## src/rtl/hs_pipe_pkg.sv

```systemverilog
// -----------------------------------------------------------------------------
// hs_pipe_pkg
//
// Shared definitions for the clocked micropipeline (hs_pipeline_top):
//   - default data width and stage count
//   - state encodings for the upstream (input) and downstream (output)
//     four-phase handshake controllers
// -----------------------------------------------------------------------------
package hs_pipe_pkg;

  // Default word width carried through the pipeline.
  localparam int unsigned HS_DATA_W = 16;

  // Default number of register stages between capture and presentation.
  localparam int unsigned HS_DEPTH  = 3;

  // Upstream controller: waiting for a request, or holding the acknowledge
  // until the producer returns its request to zero.
  typedef enum logic {
    I_IDLE = 1'b0,
    I_ACK  = 1'b1
  } in_state_e;

  // Downstream controller: nothing offered, request raised, or waiting for
  // the consumer to return its acknowledge to zero.
  typedef enum logic [1:0] {
    O_IDLE = 2'd0,
    O_REQ  = 2'd1,
    O_WAIT = 2'd2
  } out_state_e;

endpackage : hs_pipe_pkg

```

## src/rtl/hs_pipe_stage.sv

```systemverilog
// -----------------------------------------------------------------------------
// hs_pipe_stage
//
// One register stage of the micropipeline: a data register plus a full flag.
//
// Build option:
//   HS_PIPE_DATA_CLEAR_EN  when defined, the data register is cleared to zero
//                          on the edge the stage is emptied; otherwise the
//                          last word is retained. Full-flag timing is the
//                          same either way.
//
// Ports:
//   clk     in   rising-edge clock
//   rst_n   in   asynchronous active-low reset (empties stage, zeroes data)
//   load_i  in   capture data_i and mark the stage full at the next edge
//   free_i  in   mark the stage empty at the next edge
//   data_i  in   word to capture
//   full_o  out  stage currently holds a word
//   data_o  out  stored word
//
// The controller never asserts load_i and free_i together (load needs an
// empty stage, free needs a full one); load is given priority regardless.
// -----------------------------------------------------------------------------
module hs_pipe_stage
  import hs_pipe_pkg::*;
#(
  parameter int unsigned DATA_W = HS_DATA_W
) (
  input  logic              clk,
  input  logic              rst_n,
  input  logic              load_i,
  input  logic              free_i,
  input  logic [DATA_W-1:0] data_i,
  output logic              full_o,
  output logic [DATA_W-1:0] data_o
);

  logic              full_q, full_d;
  logic [DATA_W-1:0] data_q, data_d;

  always_comb begin
    full_d = full_q;
    data_d = data_q;
    if (load_i) begin
      full_d = 1'b1;
      data_d = data_i;
    end else if (free_i) begin
      full_d = 1'b0;
`ifdef HS_PIPE_DATA_CLEAR_EN
      data_d = '0;
`else
      data_d = data_q;
`endif
    end
  end

  // Data is reset too: out_data must read zero while reset is asserted.
  always_ff @(posedge clk or negedge rst_n) begin
    if (!rst_n) begin
      full_q <= 1'b0;
      data_q <= '0;
    end else begin
      full_q <= full_d;
      data_q <= data_d;
    end
  end

  assign full_o = full_q;
  assign data_o = data_q;

endmodule : hs_pipe_stage

```

## src/rtl/hs_pipeline_top.sv

```systemverilog
// -----------------------------------------------------------------------------
// hs_pipeline_top
//
// Clocked emulation of an asynchronous request/acknowledge micropipeline.
// A word is captured from a four-phase upstream producer, rippled through
// DEPTH register stages, and offered to a four-phase downstream consumer.
//
// Build option:
//   HS_PIPE_DATA_CLEAR_EN  emptied stages clear their data to zero (see
//                          hs_pipe_stage); handshake timing is unchanged.
//
// Parameters:
//   DATA_W   word width
//   DEPTH    number of stages (>= 1)
//
// Ports:
//   clk       in   rising-edge clock
//   rst_n     in   asynchronous active-low reset; discards words in flight
//   in_req    in   upstream request (level, return-to-zero)
//   in_data   in   upstream word, stable while in_req=1 and out_ack=0
//   in_ack    in   downstream acknowledge of out_req (level, return-to-zero)
//   out_req   out  downstream request; out_data valid while high
//   out_ack   out  upstream acknowledge of in_req
//   out_data  out  word held in the last stage
// -----------------------------------------------------------------------------
module hs_pipeline_top
  import hs_pipe_pkg::*;
#(
  parameter int unsigned DATA_W = HS_DATA_W,
  parameter int unsigned DEPTH  = HS_DEPTH
) (
  input  logic              clk,
  input  logic              rst_n,
  input  logic              in_req,
  input  logic [DATA_W-1:0] in_data,
  input  logic              in_ack,
  output logic              out_req,
  output logic              out_ack,
  output logic [DATA_W-1:0] out_data
);

  localparam int unsigned LAST = DEPTH - 1;

  // ---------------------------------------------------------------------------
  // Stage array
  // ---------------------------------------------------------------------------
  logic [DEPTH-1:0]  stage_full;
  logic [DEPTH-1:0]  stage_load;
  logic [DEPTH-1:0]  stage_free;
  logic [DATA_W-1:0] stage_data [DEPTH];

  // Upstream capture and downstream pop strobes from the two controllers.
  logic capture;
  logic pop;

  for (genvar k = 0; k < DEPTH; k++) begin : g_stage
    logic [DATA_W-1:0] load_data;

    // Stage 0 is fed by the input controller; later stages take a word from
    // their predecessor only when they were empty before the edge, so a
    // stage being vacated this edge stays empty for one cycle (a bubble).
    if (k == 0) begin : g_head
      assign stage_load[k] = capture;
      assign load_data     = in_data;
    end else begin : g_body
      assign stage_load[k] = stage_full[k-1] && !stage_full[k];
      assign load_data     = stage_data[k-1];
    end

    // The last stage is emptied only by the consumer's acknowledge; every
    // other stage empties exactly when its successor loads from it.
    if (k == LAST) begin : g_tail
      assign stage_free[k] = pop;
    end else begin : g_mid
      assign stage_free[k] = stage_full[k] && !stage_full[k+1];
    end

    hs_pipe_stage #(
      .DATA_W (DATA_W)
    ) u_stage (
      .clk    (clk),
      .rst_n  (rst_n),
      .load_i (stage_load[k]),
      .free_i (stage_free[k]),
      .data_i (load_data),
      .full_o (stage_full[k]),
      .data_o (stage_data[k])
    );
  end

  assign out_data = stage_data[LAST];

  // ---------------------------------------------------------------------------
  // Input controller: one capture per in_req high phase
  // ---------------------------------------------------------------------------
  in_state_e in_state_q, in_state_d;

  always_ff @(posedge clk or negedge rst_n) begin
    if (!rst_n) begin
      in_state_q <= I_IDLE;
    end else begin
      in_state_q <= in_state_d;
    end
  end

  always_comb begin
    in_state_d = in_state_q;
    capture    = 1'b0;
    out_ack    = 1'b0;
    unique case (in_state_q)
      I_IDLE: begin
        // A full stage 0 is the only way the input is held off.
        if (in_req && !stage_full[0]) begin
          capture    = 1'b1;
          in_state_d = I_ACK;
        end
      end
      I_ACK: begin
        out_ack = 1'b1;
        if (!in_req) begin
          in_state_d = I_IDLE;
        end
      end
      default: begin
        in_state_d = I_IDLE;
      end
    endcase
  end

  // ---------------------------------------------------------------------------
  // Output controller: offer last stage, pop on ack, wait for ack to return
  // ---------------------------------------------------------------------------
  out_state_e out_state_q, out_state_d;

  always_ff @(posedge clk or negedge rst_n) begin
    if (!rst_n) begin
      out_state_q <= O_IDLE;
    end else begin
      out_state_q <= out_state_d;
    end
  end

  always_comb begin
    out_state_d = out_state_q;
    pop         = 1'b0;
    out_req     = 1'b0;
    unique case (out_state_q)
      O_IDLE: begin
        // Also requires in_ack low, so a new request never overlaps the
        // previous acknowledge.
        if (stage_full[LAST] && !in_ack) begin
          out_state_d = O_REQ;
        end
      end
      O_REQ: begin
        out_req = 1'b1;
        if (in_ack) begin
          pop         = 1'b1;
          out_state_d = O_WAIT;
        end
      end
      O_WAIT: begin
        if (!in_ack) begin
          out_state_d = O_IDLE;
        end
      end
      default: begin
        out_state_d = O_IDLE;
      end
    endcase
  end

endmodule : hs_pipeline_top

```

## config.mk

```make
export PLATFORM = ihp-sg13g2
export DESIGN_NAME = hs_pipeline_top
export DESIGN_NICKNAME = d
export VERILOG_FILES = /design/src/rtl/hs_pipe_pkg.sv /design/src/rtl/hs_pipe_stage.sv /design/src/rtl/hs_pipeline_top.sv
export SDC_FILE = /design/constraint.sdc
export NUM_CORES = 1
export LEC_CHECK = 0
export ABC_AREA = 1
export BUFFER_PORTS_ARGS = -buffer_cell sg13g2_buf_4
export CORE_MARGIN = 24
export CORE_UTILIZATION = 50
export DETAILED_ROUTE_END_ITERATION = 10
export GPL_ROUTABILITY_DRIVEN = 0
export PLACE_DENSITY_LB_ADDON = 0.08
export SLEW_MARGIN = 25
export SYNTH_ARGS = -nofsm -noshare
export SYNTH_HDL_FRONTEND = slang
export SYNTH_SLANG_ARGS = --single-unit
```

## constraint.sdc

```tcl
create_clock -name clk -period 0.8 [get_ports clk]
set_input_delay 0.12 -clock clk [delete_from_list [all_inputs] [get_ports clk]]
set_output_delay 0.12 -clock clk [all_outputs]
set_load 0.1 [all_outputs]
```

==> metrics.txt, run 1 <==
RSZ-0062 raised after global routing=yes; first-pass GRT wire length=between 9000 and 10000 um; outcome=completed; die height=between 100 and 150 um; pins over their fanout limit=0; Synth Net Count=between 200 and 250; DIE AREA=19000 um2; Metal4 WL post-DR=around 31 um; Syn Std Cell Area=between 4000 and 5000 um2; synth warn=1; Crit. End Element=primary output; Simple-Gate Fraction of Synth Area=18.5%; Max VDD drop=between 0.03 and 0.04 V; n_taps=0; drt drc=0; P&R area growth vs syn=21.1%; critical-path cell list=inv_1 > nor2_2 > buf_8; # IOs=38; Metal3 Wirelength=approximately 2800 um; WL Metal2=roughly 3000 um; Port Buffers=37; fmax=1280 MHz; TritonCTS buffer count=9; setup TNS=0 ns; grt ovf=0; Startpoint Class=flop; Clock Path Buffers=2; Crit path required time=0.68 ns; initial antenna violation count=0; Worst-path clk slew=roughly 0.050 ns; compound-cell area share of the yosys netlist=7.84%; critical path depth=3; cell count after placement=269; Syn Area/Cell=approximately 19 um2; measured slew at the worst slew-check pin=a little under 0.2 ns; antenna viol nets, final=0; CP Data Arrival Time=about 0.66 ns; DR top layer=Metal4; post-layout util=a little over three fifths; Worst Path Max Fanout=3; Power Density=2110 nW/um2; # nets final=302; clock skew=0.00509 ns; fin cells=between 200 and 300; buffers and inverters on the worst path=2; Final Hold Viols=0; FF+latch count, synth=54; Max-Slew Margin vs Limit=92.1%; share of cells above drive strength 1=between 20 and 30%; Final period util=a little over nine tenths; vias in the first global route=approximately 1.6k; hpwl dp=between 4000 and 5000 um; Crit Path Class=reg -> out; Critical Path Max Stage Delay=approximately 0.20 ns; register area share after synthesis=between 60% and 70%; vias per std cell=5.21; ant diodes=0; slowest CP cell=dfrbpq_2; largest net degree at the start of global routing=9; leakage power=213 nW; vias=~1.5k; CTS tree=done; row count=23; Core Area=between 7000 and 8000 um2; worst reg-to-reg path cell count=4; mux cell area share after synthesis=0%; Unique masters post-synth=17; Initial Util=about half; Hold WC Path Type=in -> reg; Hold Path Stages=2; xor/xnor cell area share of the yosys netlist=0%; hold slack=approximately 0.024 ns; hold buffers post-CTS=0; crit-path leading delay family=flip-flops; Die Width=~140 um; maxcap violations=0; wire length per cell=20.2 um; H-Tree Depth=3; Root Buffer=buf_4; Final min period=just under 0.8 ns; total track usage=4.40%; largest family of logic cells by synthesized area=simple AND/OR/NAND/NOR gates; fillcell total=between 400 and 500; clock sinks=54; later-pin clock latency in the skew report=about 0.23 ns; Routed WL=5810 um; post-synthesis cell count=214; final slew viol count=0; DRT Pass-1 Iters=4; drt initial violations=45; Final Setup Violations=0
## timing repair
action / 4_1_cts / 5_1_grt
gates resized for setup: 1 / 11
setup buffers: 0 / 2
pin swaps: 0 / 1
setup endpoints to repair: 1 / 24
## cell type report
| class | count | area [um2] | share of cell area (%) |
|---|---|---|---|
| flip-flops and latches | 54 | 2650 | 54.0 |
| multi-input cells | 127 | 1070 | 21.8 |
| repair buffers | 67 | 858 | 17.5 |
| inverters | 23 | 149 | 3.03 |
| clock inverters | 2 | 10.9 | 0.222 |
| clock buffers | 14 | 167 | 3.40 |
## routing by layer
layer / GRT usage, % / vias up
Metal3: 8.09 / 4
Metal1: - / 864
Metal5: 0 / -
Metal2: 9.63 / 627
Metal4: 0 / 0
## flip-flops by register name (all words and copies together) (netlist names)
register                count
in_state_q                  1
g_stage.u_stage.data_o     48
out_state_q                 2
g_stage.u_stage.full_o      3
## cell usage after synthesis
| cell | count | area [um2] |
|---|---|---|
| a21oi_1 | 17 | 154 |
| buf_16 | 1 | 45.4 |
| buf_2 | 1 | 9.07 |
| buf_4 | 6 | 87.1 |
| buf_8 | 2 | 47.2 |
| dfrbpq_1 | 54 | 2650 |
| inv_1 | 18 | 98.0 |
| inv_2 | 3 | 21.8 |
| inv_4 | 1 | 10.9 |
| inv_8 | 1 | 18.1 |
| nand2_1 | 42 | 305 |
| nand2_2 | 11 | 120 |
| nand3_1 | 19 | 172 |
| nor2_1 | 18 | 131 |
| nor2_2 | 1 | 10.9 |
| nor3_1 | 1 | 9.07 |
| o21ai_1 | 18 | 163 |
## power by group
group	internal [W]	total [W]	switching, W
combinational	0.00110	0.00346	0.00237
sequential	0.00546	0.00585	0.000393
clock	0.000492	0.00105	0.000556
## through the flow
stage                     total power [W]  worst slack (ns)  cell area, um2
after CTS                          0.0104          0.000442            4860
after floorplan                   0.00843           -0.0187            4050
after global routing               0.0109           -0.0464            4900
final                              0.0104            0.0192            4900
after detailed placement          0.00933            0.0486            4670
after global placement            0.00927            0.0660            4670
## final timing paths
| kind | slack, ns | from | endpoint |
|---|---|---|---|
| max reg2reg | 0.04 | g_stage[2].u_stage.full_o$_DFFE_PN0P_ | g_stage[2].u_stage.data_o[9]$_DFFE_PN0P_ |
| max in group asynchronous | 0.43 | rst_n | g_stage[0].u_stage.data_o[2]$_DFFE_PN0P_ |
| max | 0.02 | out_state_q[0]$_DFFE_PN0P_ | out_req |
| min reg2reg | 0.29 | g_stage[0].u_stage.data_o[2]$_DFFE_PN0P_ | g_stage[0].u_stage.data_o[2]$_DFFE_PN0P_ |
| min in group asynchronous | 0.11 | rst_n | g_stage[0].u_stage.data_o[13]$_DFFE_PN0P_ |
| min | 0.02 | in_ack | out_state_q[0]$_DFFE_PN0P_ |
## kinds of logic (layout without fill, tap and decap cells)
family / Yosys count / count (layout)
AO/OA/AOI/OAI: 35 / 35
buffers and inverters: 33 / 106
flip-flops: 54 / 54
AND/OR/NAND/NOR: 92 / 92
## placed cells by master (no fill, tap or decap)
cell	instances
dfrbpq_1	52
buf_4	46
nand2_1	42
inv_1	20
nand3_1	19
o21ai_1	18
buf_1	18
a21oi_1	17
nor2_1	17
buf_2	12
nand2_2	11
buf_8	5
inv_2	3
nor2_2	2
dfrbpq_2	2
inv_8	1
inv_4	1
nor3_1	1
Note: power is estimated with default switching activity, not from simulation.
==> run 2: changes to the inputs <==
--- a/config.mk
+++ b/config.mk
@@ -7,8 +7,8 @@
 export LEC_CHECK = 0
 export ABC_AREA = 1
 export BUFFER_PORTS_ARGS = -buffer_cell sg13g2_buf_4
-export CORE_MARGIN = 24
-export CORE_UTILIZATION = 50
+export CORE_MARGIN = 25
+export CORE_UTILIZATION = 59
 export DETAILED_ROUTE_END_ITERATION = 10
 export GPL_ROUTABILITY_DRIVEN = 0
 export PLACE_DENSITY_LB_ADDON = 0.08
==> constraint.sdc (replaced) <==
create_clock -name clk -period 0.9 [get_ports clk]
set_input_delay 0.135 -clock clk [delete_from_list [all_inputs] [get_ports clk]]
set_output_delay 0.135 -clock clk [all_outputs]
set_load 0.1 [all_outputs]
==> run 2 against run 1 <==
Against the previous run:
- power fell by 12%
- wire length grew 4.1%
- critical path type unchanged
- hold slack improved by 0.018 ns
- largest cell class unchanged
==> metrics.txt, run 2 (synthesis results as in run 1) <==
outcome=completed; worst reg-to-reg path cell count=5 (+1); Clock Path Buffers=2 (unchanged); first-pass GRT wire length=9990 um (+6.0%); Metal3 Wirelength=2830 um (-0.21%); total track usage=5.11% (+0.71 points); hold buffers post-CTS=0 (unchanged); max FFs per register=48 (unchanged); fillcell total=286 (-31%); Root Buffer=buf_4; share of cells above drive strength 1=24.2% (-4.7 points); vias in the first global route=1637 (-0.37%); row count=21 (-8.7%); Metal4 WL post-DR=63 um (+100%); RSZ-0062 raised after global routing=no; drt drc=0 (unchanged); CTS tree=done; later-pin clock latency in the skew report=0.23 ns (about the same); hpwl dp=4850 um (+5.9%); final slew viol count=0 (unchanged); measured slew at the worst slew-check pin=0.224 ns (+0.0260 ns); TritonCTS buffer count=9 (unchanged); Max-Slew Margin vs Limit=91.1% (-1.0 points); most frequent cells in the layout=dfrbpq_1 (53), buf_4 (46), nand2_1 (42), buf_1 (29), inv_1 (20); Crit path required time=0.76 ns (+0.08 ns); Power Density=1900 nW/um2 (-10%); clock skew=0.00647 ns (+0.00137 ns); grt ovf=0 (unchanged); largest net degree at the start of global routing=9 (unchanged); Crit Path Class=reg -> out; hold_sp=in_ack; wire length per cell=21.2 um (+4.8%); Port Buffers=37 (unchanged); Routed WL=6040 um (+4.1%); Hold WC Path Type=in -> reg; post-layout util=73.7% (+11 points); maxcap violations=0 (unchanged); ant diodes=0 (unchanged); clock sinks=54 (unchanged); Worst Path Max Fanout=3 (unchanged); DIE AREA=17600 um2 (-7.3%); H-Tree Depth=3 (unchanged); die height=133 um (-3.7%); vias=1540 (+3.0%); Startpoint Class=flop; DRT Pass-1 Iters=3 (-1); drt initial violations=63 (+40%); Core Area=6520 um2 (-17%); Max VDD drop=0.00889 V (-72%); reg-to-reg startpoint=g_stage[0].u_stage.full_o$_DFFE_PN0P_; Die Width=133 um (-3.7%); Hold Path Stages=2 (unchanged); WL Metal2=3150 um (+7.2%); reg2reg setup slack=0.09 ns (+0.05 ns); initial antenna violation count=0 (unchanged); commonest non-fill, non-tap cell in the layout=dfrbpq_1; Worst-path clk slew=0.05 ns (about the same); Final period util=about nine tenths; antenna viol nets, final=0 (unchanged); # nets final=300 (-0.66%); fmax=about 1200 MHz; leakage power=141 nW (-34%); n_taps=0 (unchanged); Hold Path End=out_state_q[0]$_DFFE_PN0P_; vias per std cell=5.40 (+3.7%); Final Hold Viols=0 (unchanged); P&R area growth vs syn=18.7%; Initial Util=62.1% (+10 points); # IOs=38 (unchanged); Crit. End Element=primary output; Final Setup Violations=0 (unchanged); worst r2r dst=g_stage[0].u_stage.data_o[12]$_DFFE_PN0P_; pins over their fanout limit=0 (unchanged); Final min period=around 0.82 ns; CP Data Arrival Time=0.68 ns (+0.02 ns); setup TNS=0 ns (unchanged)
run 2: cell count changes in the layout (fill, tap and decap cells not counted), sizes merged:
cell / before / now
buf: 81 / 79
run 2: how the worst max path moves through the flow:
stage                                           from                                   endpoint  slack [ns]  cells after the start
2_1_floorplan                   in_state_q$_DFF_PN0_   g_stage[0].u_stage.data_o[0]$_DFFE_PN0P_        0.07                      6
3_3_place_gp   g_stage[0].u_stage.full_o$_DFFE_PN0P_   g_stage[0].u_stage.data_o[8]$_DFFE_PN0P_        0.15                      5
3_5_place_dp   g_stage[0].u_stage.full_o$_DFFE_PN0P_  g_stage[0].u_stage.data_o[12]$_DFFE_PN0P_        0.10                      5
4_1_cts                   out_state_q[0]$_DFFE_PN0P_                                    out_req        0.04                      3
5_1_grt                   out_state_q[0]$_DFFE_PN0P_                                    out_req        0.02                      3
6_report                  out_state_q[0]$_DFFE_PN0P_                                    out_req        0.08                      3
run 2: repair_timing:
item / in CTS / in global routing
setup endpoints to repair: 0 / 1
setup buffers: 0 / 0
resized for setup: 0 / 1
run 2: critical path: stages (launching register included):
cell      delay (ns)
dfrbpq_1        0.21
inv_1           0.06
nor2_2          0.06
buf_8           0.11
run 2: routing by layer:
layer | vias to the layer above | share of wire [%] | GRT usage, %
Metal5 | - | 0 | 0
Metal4 | 0 | 1.0 | 0
Metal3 | 16 | 47 | 8.45
Metal2 | 660 | 52 | 12.4
Metal1 | 864 | - | -
run 2: layout make-up:
| class | count | area [um2] | area share, % |
|---|---|---|---|
| sequential | 54 | 2650 | 55.1 |
| inverter | 23 | 149 | 3.10 |
| clock inverter | 2 | 10.9 | 0.227 |
| clock buffer | 14 | 167 | 3.47 |
| timing repair buffer | 65 | 762 | 15.9 |
| multi-input combinational | 127 | 1070 | 22.2 |
run 2: per-stage QoR:
step	total power, W	worst slack [ns]	instance area, um2	hold slack [ns]	instances
4_1_cts	0.00918	0.0443	4800	0.0366	285
5_1_grt	0.00959	0.0169	4800	0.0162	285
3_5_place_dp	0.00828	0.104	4620	0.282	269
2_1_floorplan	0.00749	0.0742	4050	0.194	214
3_3_place_gp	0.00816	0.154	4620	0.278	269
6_report	0.00914	0.0839	4800	0.0425	285
run 2: power breakdown:
group | switching (W) | internal (W)
clock network | 0.000475 | 0.000437
registers | 0.000370 | 0.00485
logic | 0.00212 | 0.000891
total | 0.00296 | 0.00618
==> run 3: changes to the inputs <==
--- a/config.mk
+++ b/config.mk
@@ -6,7 +6,7 @@
 export NUM_CORES = 1
 export LEC_CHECK = 0
 export ABC_AREA = 1
-export BUFFER_PORTS_ARGS = -buffer_cell sg13g2_buf_4
+export BUFFER_PORTS_ARGS = -buffer_cell sg13g2_buf_2
 export CORE_MARGIN = 25
 export CORE_UTILIZATION = 59
 export DETAILED_ROUTE_END_ITERATION = 10
==> run 3 against run 2 <==
Against the previous run:
- clock skew is 0.0026 ns lower
- critical path type unchanged
- global-route usage is 0.080 points lower
- power is 1.8% lower
- cell area is 3.7% lower
- count of clock-buffer cells in the layout stayed put
- flip-flop and latch count stayed put
- wire length is 0.46% higher
==> metrics.txt, run 3 (synthesis results as in run 1) <==
worst r2r dst=g_stage[0].u_stage.data_o[14]$_DFFE_PN0P_; Startpoint Class=flop; drt drc=0 (unchanged); P_sw=0.00296 W (about the same); # IOs=38 (unchanged); Die Width=133 um (unchanged); pins over their fanout limit=0 (unchanged); TritonCTS buffer count=9 (unchanged); vias per std cell=5.30 (-1.9%); initial antenna violation count=0 (unchanged); max FFs per register=48 (unchanged); Hold Path Stages=2 (unchanged); CP Data Arrival Time=0.71 ns (+0.03 ns); Clock Path Buffers=2 (unchanged); H-Tree Depth=3 (unchanged); post-layout util=71.0% (-2.7 points); logic gate share of total power=31.7% (-1.2 points); Int Pwr=0.00601 W (-2.8%); outcome=completed; reg-to-reg startpoint=g_stage[0].u_stage.full_o$_DFFE_PN0P_; Final Hold Viols=0 (unchanged); Worst-path clk slew=0.05 ns (about the same); Power Density=1940 nW/um2 (+1.9%); vias in the first global route=1600 (-2.3%); commonest non-fill, non-tap cell in the layout=dfrbpq_1; slowest CP cell=dfrbpq_1; RSZ-0062 raised after global routing=no; Final Setup Violations=0 (unchanged); DIE AREA=17600 um2 (unchanged); worst reg-to-reg path cell count=5 (unchanged); Metal3 Wirelength=2850 um (+0.42%); Crit Path Class=reg -> out; die height=133 um (unchanged); Root Buffer=buf_4; ant diodes=0 (unchanged); first-pass GRT wire length=9930 um (-0.65%); worst setup margin=0.0586 ns (-0.0254 ns); clock skew=0.00387 ns (-0.00260 ns); hpwl dp=4880 um (+0.57%); cell count after placement=269 (unchanged); critical path endpoint=out_req; DRT Pass-1 Iters=4 (+1); n_taps=0 (unchanged); measured slew at the worst slew-check pin=0.225 ns (+0.00105 ns); Max VDD drop=0.0147 V (+66%); most frequent cells in the layout=dfrbpq_1 (53), nand2_1 (42), buf_2 (40), buf_1 (27), inv_1 (20); Port Buffers=37 (unchanged); row count=21 (unchanged); antenna viol nets, final=0 (unchanged); wire length per cell=21.3 um (+0.46%); Core Area=6520 um2 (unchanged); vias=1511 (-1.9%); leakage power=146 nW (+3.4%); reg2reg setup slack=0.09 ns (about the same); Initial Util=62.1% (unchanged); Metal4 WL post-DR=78 um (+24%); CTS tree=done; post-place setup slack=0.0957 ns (-0.00790 ns); Setup crit start=out_state_q[0]$_DFFE_PN0P_; grt ovf=0 (unchanged); Clock power frac=10.2% (+0.2 points); Routed WL=6070 um (+0.46%); critical-path cell list=inv_1 > nor2_2 > buf_4; later-pin clock latency in the skew report=0.23 ns (about the same); final slew viol count=0 (unchanged); Max-Slew Margin vs Limit=91.0% (about the same); # Post-CTS Setup Buffers=0 (unchanged); Crit path required time=0.76 ns (about the same); setup TNS=0 ns (unchanged); Critical Path Max Stage Delay=0.21 ns (about the same); maxcap violations=0 (unchanged); WL Metal2=3150 um (about the same); fmax=1190 MHz (-3.0%); Switching Share=33.0% (+0.64 points); clock sinks=54 (unchanged); Final min period=0.841 ns (+0.0254 ns); # nets final=300 (unchanged); Hold WC Path Type=in -> reg; fin cells=285 (unchanged); share of cells above drive strength 1=24.9% (+0.70 points); Final period util=93.5% (+2.8 points); drt initial violations=69 (+9.5%); Crit. End Element=primary output; total track usage=5.03% (-0.080 points); largest net degree at the start of global routing=9 (unchanged); P&R area growth vs syn=14.3%; power share of the sequential group=58.0% (+0.9 points); Worst Path Max Fanout=3 (unchanged)
==> run 3: cell types whose count changed in the layout (fill, tap and decap cells not counted) <==
cell / before / now
buf_8: 1 / 2
buf_2: 3 / 40
buf_4: 46 / 10
buf_1: 29 / 27
==> run 3: power groups by stage <==
stage	clock network, W	registers (W)	logic, W
floorplan	0	0.00633	0.00116
global placement	0	0.00522	0.00276
detailed placement	0	0.00526	0.00286
CTS	0.000945	0.00521	0.00288
global route	0.00104	0.00528	0.00310
finish	0.000919	0.00520	0.00285
==> run 3: layer usage <==
layer	share of wire (%)	global-route usage [%]
Metal2	52	12.7
Metal3	47	7.95
Metal4	1.3	0
Metal5	0	0
==> run 3: cell type report <==
| type | instances | area [um2] |
|---|---|---|
| flip-flops and latches | 54 | 2650 |
| fillers | 299 | 1890 |
| multi-input cells | 127 | 1070 |
| repair buffers | 65 | 584 |
| clock buffers | 14 | 167 |
| inverters | 23 | 149 |
| clock inverters | 2 | 10.9 |
==> run 3: per-stage QoR <==
step	hold slack (ns)	total power [W]	instance area, um2
2_1_floorplan	0.194	0.00749	4050
3_3_place_gp	0.272	0.00798	4440
3_5_place_dp	0.280	0.00811	4440
4_1_cts	0.0366	0.00904	4630
5_1_grt	0.0230	0.00942	4630
6_report	0.0514	0.00897	4630
==> run 3: repair_timing <==
item,CTS,global route
resized for setup,1,0
hold buffers,0,0
endpoints found under the setup margin,1,0
==> run 3: how the worst min path moves through the flow <==
| stage | start | to |
|---|---|---|
| 2_1_floorplan | in_ack | out_state_q[0]$_DFFE_PN0P_ |
| 3_3_place_gp | in_ack | out_state_q[0]$_DFFE_PN0P_ |
| 3_5_place_dp | g_stage[0].u_stage.data_o[1]$_DFFE_PN0P_ | g_stage[0].u_stage.data_o[1]$_DFFE_PN0P_ |
| 4_1_cts | in_ack | out_state_q[0]$_DFFE_PN0P_ |
| 5_1_grt | in_ack | out_state_q[0]$_DFFE_PN0P_ |
| 6_report | in_ack | out_state_q[0]$_DFFE_PN0P_ |
==> run 3: worst max-delay path, delay by kind of cell (launching register included) <==
kind	cells	cell delay (ns)
flops	1	0.21
simple gates	1	0.05
buf+inv	2	0.22
